### config.mk
export PLATFORM = ihp-sg13g2
export DESIGN_NAME = syn_gpu_ff_arb
export DESIGN_NICKNAME = d
export VERILOG_FILES = /design/src/rtl/syn_gpu_pkg.sv /design/src/rtl/syn_rr_arb.sv /design/src/rtl/syn_gpu_ff_arb.sv
export SDC_FILE = /design/constraint.sdc
export NUM_CORES = 1
export LEC_CHECK = 0
export ABC_AREA = 1
export BUFFER_PORTS_ARGS = -buffer_cell sg13g2_buf_2
export CORE_MARGIN = 20
export CORE_UTILIZATION = 50
export DETAILED_ROUTE_END_ITERATION = 8
export GPL_TIMING_DRIVEN = 0
export PLACE_DENSITY = 0.86
export SLEW_MARGIN = 10
export SYNTH_ARGS = -nofsm -noshare
export SYNTH_HDL_FRONTEND = slang
export SYNTH_SLANG_ARGS = --single-unit
export TNS_END_PERCENT = 30
### constraint.sdc
create_clock -name clk_ir -period 2.7 [get_ports clk_ir]
set_clock_uncertainty 0.2 [all_clocks]
set_input_delay 0.405 -clock clk_ir [delete_from_list [all_inputs] [get_ports clk_ir]]
set_output_delay 0.405 -clock clk_ir [all_outputs]
set_load 0.02 [all_outputs]
### src/rtl/syn_gpu_pkg.sv
// rtl/syn_gpu_pkg.sv - shared GPU types and constants
package syn_gpu_pkg;

  localparam int P_X_W      = 10;
  localparam int P_Y_W      = 10;
  localparam int P_FF_DEPTH = 256;

  typedef struct packed {
    logic [P_X_W-1:0] x;
    logic [P_Y_W-1:0] y;
  } point_t;

  typedef enum logic [1:0] {
    ARB   = 2'd0,
    FLUSH = 2'd1,
    DONE  = 2'd2
  } ff_arb_state_t;

endpackage

### src/rtl/syn_rr_arb.sv
// rtl/syn_rr_arb.sv - combinational N-way round-robin priority picker
module syn_rr_arb #(
  parameter int N  = 4,
  parameter int IW = $clog2(N)
) (
  input  logic [N-1:0]  req,
  input  logic [IW-1:0] last,
  output logic [N-1:0]  gnt,
  output logic [IW-1:0] gnt_idx
);

  logic [IW-1:0] cand;
  logic          found;

  // Scan starting one past the last winner so the previous winner has lowest priority.
  always_comb begin
    gnt     = '0;
    gnt_idx = last;
    cand    = '0;
    found   = 1'b0;
    for (int k = 1; k <= N; k++) begin
      cand = IW'((int'(last) + k) % N);
      if (!found && req[cand]) begin
        gnt[cand] = 1'b1;
        gnt_idx   = cand;
        found     = 1'b1;
      end
    end
  end

endmodule

### src/rtl/syn_gpu_ff_arb.sv
// rtl/syn_gpu_ff_arb.sv - round-robin write arbiter, read gate and flush sequencer for the point FIFO
module syn_gpu_ff_arb
  import syn_gpu_pkg::*;
#(
  parameter int NUM_AGENTS = 4,
  parameter int DEPTH      = P_FF_DEPTH,
  parameter int WIDTHX     = P_X_W,
  parameter int WIDTHY     = P_Y_W,
  parameter int CNT_W      = $clog2(DEPTH + 1)
) (
  input  logic                                 clk_ir,
  input  logic                                 rst_il,
  input  logic [NUM_AGENTS-1:0]                agent_req_i,
  input  logic [NUM_AGENTS*(WIDTHX+WIDTHY)-1:0] agent_pt_i,
  output logic [NUM_AGENTS-1:0]                agent_gnt_o,
  input  logic                                 cons_rd_req_i,
  output logic                                 cons_rd_ack_o,
  input  logic                                 flush_i,
  output logic                                 flush_done_o,
  output logic                                 ff_wr_en_o,
  output logic [WIDTHX+WIDTHY-1:0]             ff_wr_pt_o,
  output logic                                 ff_rd_en_o,
  input  logic                                 ff_empty_i,
  input  logic                                 ff_full_i,
  input  logic [WIDTHX+WIDTHY-1:0]             ff_waddr_i,
  input  logic [WIDTHX+WIDTHY-1:0]             ff_raddr_i,
  output logic [CNT_W-1:0]                     occ_o
);

  localparam int PT_W = WIDTHX + WIDTHY;
  localparam int IW   = $clog2(NUM_AGENTS);

  ff_arb_state_t state_q, state_d;

  logic [NUM_AGENTS-1:0] gnt_q;
  logic [NUM_AGENTS-1:0] pick;
  logic [IW-1:0]         pick_idx;
  logic [IW-1:0]         last_q;
  logic                  wr_en_q;
  logic [PT_W-1:0]       pt_q;
  logic [CNT_W-1:0]      occ_q;
  logic [PT_W-1:0]       agent_pt [NUM_AGENTS];

  logic room;
  logic grant_ok;
  logic rd_en;
  logic ack;
  logic done;

  for (genvar a = 0; a < NUM_AGENTS; a++) begin : g_unpack
    assign agent_pt[a] = agent_pt_i[a*PT_W +: PT_W];
  end

  syn_rr_arb #(
    .N  (NUM_AGENTS),
    .IW (IW)
  ) u_rr_arb (
    .req     (agent_req_i),
    .last    (last_q),
    .gnt     (pick),
    .gnt_idx (pick_idx)
  );

  // The grant already registered is counted as occupied so back-to-back grants never overfill.
  assign room = ({1'b0, occ_q} + (CNT_W+1)'(wr_en_q)) < (CNT_W+1)'(DEPTH);

  always_comb begin
    state_d  = state_q;
    grant_ok = 1'b0;
    rd_en    = 1'b0;
    ack      = 1'b0;
    done     = 1'b0;
    case (state_q)
      ARB: begin
        grant_ok = !flush_i && room && !ff_full_i;
        rd_en    = !flush_i && cons_rd_req_i && (occ_q != '0) && !ff_empty_i;
        ack      = rd_en;
        if (flush_i) state_d = FLUSH;
      end
      FLUSH: begin
        rd_en = (occ_q != '0);
        if ((occ_q == '0) && !wr_en_q) state_d = DONE;
      end
      DONE: begin
        done    = 1'b1;
        state_d = ARB;
      end
      default: state_d = ARB;
    endcase
  end

  always_ff @(posedge clk_ir or posedge rst_il) begin
    if (rst_il) begin
      state_q <= ARB;
      gnt_q   <= '0;
      wr_en_q <= 1'b0;
      pt_q    <= '0;
      last_q  <= IW'(NUM_AGENTS - 1);
      occ_q   <= '0;
    end else begin
      state_q <= state_d;
      occ_q   <= occ_q + CNT_W'(wr_en_q) - CNT_W'(rd_en);
      if (grant_ok && (|agent_req_i)) begin
        gnt_q   <= pick;
        wr_en_q <= 1'b1;
        pt_q    <= agent_pt[pick_idx];
        last_q  <= pick_idx;
      end else begin
        gnt_q   <= '0;
        wr_en_q <= 1'b0;
      end
    end
  end

  assign agent_gnt_o   = gnt_q;
  assign ff_wr_en_o    = wr_en_q;
  assign ff_wr_pt_o    = pt_q;
  assign ff_rd_en_o    = rd_en;
  assign cons_rd_ack_o = ack;
  assign flush_done_o  = done;
  assign occ_o         = occ_q;

  a_no_wr_when_full: assert property (@(posedge clk_ir) disable iff (rst_il)
    !(ff_wr_en_o && ff_full_i));

  a_occ_in_range: assert property (@(posedge clk_ir) disable iff (rst_il)
    ({1'b0, occ_q} <= (CNT_W+1)'(DEPTH)));

  a_no_overflow: assert property (@(posedge clk_ir) disable iff (rst_il)
    !(wr_en_q && !rd_en && ({1'b0, occ_q} == (CNT_W+1)'(DEPTH))));

  a_no_underflow: assert property (@(posedge clk_ir) disable iff (rst_il)
    !(rd_en && !wr_en_q && (occ_q == '0)));

  a_ptrs_known: assert property (@(posedge clk_ir) disable iff (rst_il)
    !$isunknown({ff_waddr_i, ff_raddr_i}));

endmodule

==> results.py, run 1 <==
metrics = {
    "status": {
        "outcome": "completed",
    },
    "worst_setup_path": {
        "reg2reg_to": "ff_wr_pt_o[17]",
        "reg2reg_from": "last_q[0]",
        "rr_worst_depth": 16,
        "reg2reg_slack_ns": 0.42,
        "cp.arrival_ns": 2.19,
        "required_ns": 2.61,
        "cp_common_cell": "nand2_1",
        "cpPeakStageDelay_ns": 0.26,
        "critical_path_class": "flop to flop",
        "worst_setup_path_end_kind": "flop",
        "start_kind": "flop",
        "cp_max_fo": 8,
        "crit_slowest_cell": "dfrbpq_1",
        "cp_cell_sequence": "buf_8, buf_1, nand2_1, o21ai_1, and2_1, a21oi_2, nand2b_1, o21ai_1, nand2_1, a21oi_1, buf_2, buf_1, nand3_1, o21ai_1, nand2_1, nand2_1",
    },
    "placement": {
        "hpwl_um": 11040,
        "place_worst_setup_slack_ns": 0.3971,
        "place.port_buffers": 126,
        "gp_congestion": 0.5997,
    },
    "global_routing": {
        "global_route.usage.metal4": 0,
        "overflow": 0,
        "gr-usage-all-layers": 0.08947,
        "grtUsagemetal2": 0.2327,
        "metal3_usage": 0.1373,
        "top_usage_layer": "Metal2",
        "antenna_found_initial": 0,
        "grt_pass1_vias": 3076,
        "grt_pass1_wl_um": 19590,
        "grt_max_degree": 9,
    },
    "routing": {
        "wl_um": 12880,
        "drt-initial-drc-count": 244,
        "detail_route.wl_per_cell_um": 23.00,
        "drcViolationCount": 0,
        "vias": 3088,
        "routed_via_density": 5.514,
        "ant_nets": 0,
        "drt-pass1-iter-count": 4,
    },
    "clock_tree": {
        "post-cts-setup-buffers": 0,
        "cts-root-buf": "buf_4",
        "cts_buffers": 9,
        "cts_resized": 0,
        "cts_buffer_depth": 2,
        "cts_tree": "built",
        "path_clk_slew_ns": 0.04,
        "postCtsHoldBufs": 0,
        "insertion_delay_ns": 0.23,
        "cts_htree_levels": 3,
        "cts.sink_count": 38,
    },
    "min_path": {
        "min_from": "ff_wr_en_o",
        "worstHoldPathCells": 1,
        "min_to": "state_q[1]",
        "hp-class": "flop to flop",
    },
    "finish": {
        "diodes": 0,
        "drive_gt1_frac": 0.3036,
        "area_delta_synth_final_pct": 28.38,
        "layout.nets": 690,
    },
    "timing": {
        "relSlewSlack": 0.8729,
        "worst_slack_ns": 0.4163,
        "finalMaxSlewViolations": 0,
        "tns_ns": 0,
        "drv_fanout": 0,
        "hold_viol": 0,
        "finalSetupViolCount": 0,
        "timing.final.crit_period_ns": 2.284,
        "worst_slew_pin_slew_ns": 0.3187,
        "grt_setup_unrepaired": "false",
        "fmax_mhz": 437.9,
        "period_share": 0.8458,
    },
    "floorplan": {
        "tapCellCount": 0,
        "coreArea_mm2": 0.009907,
        "io_pins": 167,
        "rows": 26,
        "die_h_um": 141.1,
        "fp.dieArea_mm2": 0.01992,
        "initial_utilization": 0.5163,
        "fp.dieW_um": 141.1,
    },
    "yosys": {
        "ys_seq_area_frac": 0.3640,
        "synth.top_cell.area_share": 0.3640,
        "synthesis.area_mm2": 0.005115,
        "yosys.area.top_type": "dfrbpq_1",
        "synth.distinct_cells": 28,
        "syn_inst": 400,
        "syn-num-nets": 530,
        "synth_seq_cells": 38,
        "syn_avg_cell_area_um2": 12.79,
        "netlist_top_cells_area": "dfrbpq_1 36%, nand2_1 15%, nand2b_1 5.5%, nand3_1 5.3%, a21oi_1 5.1%",
        "ys_warn_count": 1,
    },
    "job": {
        "maxCapViolCount": 0,
    },
}
## cells in the mapped netlist (all sizes together)
| cell | instances |
|---|---|
| xor2 | 6 |
| buf | 18 |
| nand4 | 3 |
| o21ai | 29 |
| dfrbpq | 38 |
| nor2 | 24 |
| nand2b | 42 |
| nand3 | 30 |
| nand2 | 107 |
| nor3 | 4 |
| a21o | 1 |
| a21oi | 32 |
| nor2b | 23 |
| a221oi | 3 |
| nor4 | 1 |
| a22oi | 1 |
| and2 | 3 |
| xnor2 | 5 |
| inv | 30 |
## how the worst max path moves through the flow
stage | cells past startpoint | to | start | slack [ns]
6_report | 16 | ff_wr_pt_o[17] | last_q[0] | 0.42
5_1_grt | 18 | ff_wr_pt_o[17] | last_q[0] | 0.24
4_1_cts | 18 | ff_wr_pt_o[16] | last_q[0] | 0.42
3_5_place_dp | 19 | ff_wr_pt_o[16] | agent_req_i[0] | 0.40
3_3_place_gp | 13 | ff_wr_pt_o[16] | agent_req_i[0] | 0.59
2_1_floorplan | 17 | ff_wr_pt_o[11] | agent_req_i[0] | 0.89
## worst max-delay path, delay by kind of cell, from the launching register on
family	cells	cell delay, ns
AO/OA/AOI/OAI	5	0.47
buffers and inverters	4	0.58
flip-flops	1	0.26
AND/OR/NAND/NOR	7	0.66
## through the flow
stage,std cells,cell area [um2],hold WS (ns),utilization
3_3_place_gp,526,6258,0.06202,0.6317
5_1_grt,560,6566,0.1126,0.6628
6_report,560,6566,0.09320,0.6628
3_5_place_dp,549,6425,0.07494,0.6485
4_1_cts,560,6566,0.09380,0.6628
2_1_floorplan,400,5115,0.1235,-
## cell usage in the layout, fill, tap and decap left out, drive strengths merged, types with 3 or more instances in the layout
master,count
nor2,24
a21oi,32
inv,32
a221oi,3
nor3,4
nand3,30
xnor2,5
xor2,6
and2,3
nand4,3
nor2b,23
nand2b,42
buf,176
nand2,107
dfrbpq,38
o21ai,29
## routing by layer
metal	part of all wire	routed length [um]
Metal5	0	0
Metal4	0.034	438
Metal3	0.44	5724
Metal2	0.52	6716
## state kept, by name (all words and copies together) (netlist names)
name	flops
ff_wr_en_o	1
state_q	2
last_q	2
agent_gnt_o	4
occ_o	9
ff_wr_pt_o	20
## cell type report
cell class,count,area [um2]
Buffer,18,279.4
Clock buffer,9,130.6
Clock inverter,2,10.89
Fill cell,549,3340
Inverter,30,176.0
Multi-Input combinational cell,314,2798
Sequential cell,38,1862
Timing Repair Buffer,149,1310
## cells by family after synthesis
logic type / synth area share
and+or+nand+nor: 0.3913
DFF: 0.3640
AOI/OAI and AO/OA: 0.1245
xor gates and xnor gates: 0.03122
buffers and inverters: 0.08904
Power of run 1 is not shown: default switching activity piles up to over one toggle a cycle in this logic, so the estimate is an artifact.
==> inputs of run 2 (changes only) <==
CORE_UTILIZATION = 43   (was 50)
PLACE_DENSITY = 0.78   (was 0.86)
clock period = 2 ns   (was 2.7 ns; I/O delays follow)
==> results.py, run 2 (synthesis results as in run 1) <==
metrics = {
    "status": {
        "outcome": "completed",
    },
    "routing": {
        "drt-pass1-iter-count": 4,
        "drcViolationCount": 0,
        "routed_via_density": 5.433,
        "ant_nets": 0,
        "detail_route.wl_per_cell_um": 23.24,
        "wl_um": 13410,
        "drt-initial-drc-count": 142,
        "vias": 3135,
    },
    "worst_setup_path": {
        "start_kind": "flop",
        "worst_setup_path_end_kind": "flop",
        "required_ns": 1.91,
        "cp_max_fo": 8,
        "critical_path_class": "flop to flop",
        "cp.arrival_ns": 1.82,
    },
    "clock_tree": {
        "cts_buffer_depth": 2,
        "cts_tree": "built",
        "cts_buffers": 9,
        "path_clk_slew_ns": 0.04,
        "cts-root-buf": "buf_4",
        "cts.sink_count": 38,
        "insertion_delay_ns": 0.23,
        "cts_htree_levels": 3,
    },
    "placement": {
        "hpwl_um": 11130,
        "place.port_buffers": 126,
        "place_worst_setup_slack_ns": -0.2945,
        "gp_congestion": 0.6127,
    },
    "floorplan": {
        "io_pins": 167,
        "coreArea_mm2": 0.01148,
        "fp.dieW_um": 149.1,
        "initial_utilization": 0.4455,
        "rows": 28,
        "die_h_um": 149.1,
        "tapCellCount": 0,
        "fp.dieArea_mm2": 0.02222,
    },
    "global_routing": {
        "grt_pass1_vias": 3302,
        "overflow": 0,
        "antenna_found_initial": 0,
        "grt_max_degree": 9,
        "gr-usage-all-layers": 0.08337,
        "grt_pass1_wl_um": 20330,
    },
    "timing": {
        "fmax_mhz": 525.0,
        "worst_slack_ns": 0.09527,
        "worst_slew_pin_slew_ns": 0.3238,
        "relSlewSlack": 0.8709,
        "finalMaxSlewViolations": 0,
        "hold_viol": 0,
        "finalSetupViolCount": 0,
        "period_share": 0.9524,
        "timing.final.crit_period_ns": 1.905,
        "drv_fanout": 0,
    },
    "finish": {
        "layout_common_cells": "138 x buf_2, 106 x nand2_1, 36 x dfrbpq_1",
        "largest_register_ff_count": 20,
        "layout_commonest_cell": "buf_2",
        "area_delta_synth_final_pct": 32.78,
        "layout.nets": 707,
        "drive_gt1_frac": 0.3310,
        "diodes": 0,
    },
    "job": {
        "maxCapViolCount": 0,
    },
    "min_path": {
        "hp-class": "input pin to flop",
    },
}
==> run 2: what timing repair did <==
action / in CTS / in global routing
pin swaps: 2 / 10
setup buffers: 6 / 11
gates resized for setup: 14 / 14
hold buffers: 0 / 0
setup endpoints to repair: 21 / 19
==> run 2: critical path, stage by stage (launching register included) <==
cell and delay, ns:
dfrbpq_2 0.19, buf_8 0.08, buf_8 0.08, o21ai_1 0.12, and2_1 0.13, a21oi_2 0.05
nand3_1 0.09, buf_2 0.11, buf_1 0.07, nor2b_1 0.04, a21oi_2 0.14, buf_2 0.13
buf_4 0.11, nand3_1 0.08, o21ai_1 0.06, nand2_1 0.07, nand2_1 0.04
==> run 2: final timing paths <==
path                       startpoint              to  slack, ns  cells past startpoint
max                         last_q[0]  ff_wr_pt_o[11]        0.1                     16
min                           flush_i      state_q[0]       0.06                      2
max reg2reg                 last_q[0]  ff_wr_pt_o[11]        0.1                     16
min reg2reg                ff_wr_en_o      state_q[1]       0.08                      1
max in group asynchronous      rst_il  ff_wr_pt_o[19]       0.89                      4
min in group asynchronous      rst_il  ff_wr_pt_o[15]       0.13                      2
==> run 2: per-layer routing <==
metal / GRT usage / routed length (um)
Metal3: 0.1385 / 6235
Metal4: 0 / 249
Metal5: 0 / 0
Metal2: 0.2024 / 6925
==> run 2: per-stage QoR <==
step / std cells / instance area (um2) / TNS [ns] / hold slack, ns / utilization
after global routing: 577 / 6791 / -0.3519 / 0.04188 / 0.5915
after global placement: 526 / 6258 / -0.02802 / 0.06707 / 0.5450
after floorplan: 400 / 5115 / 0 / 0.1235 / -
after detailed placement: 549 / 6425 / -4.424 / 0.06730 / 0.5596
final: 577 / 6791 / 0 / 0.06410 / 0.5915
after CTS: 566 / 6646 / 0 / 0.04914 / 0.5789
==> run 2: area by class of cell <==
type	count	area, um2
clock inverters	2	10.89
plain buffers	18	283.0
inverters	30	176.0
clock buffers	9	130.6
flip-flops and latches	38	1865
fillers	667	4690
repair buffers	166	1517
multi-input cells	314	2809
Power of run 2 is left out for the same reason.
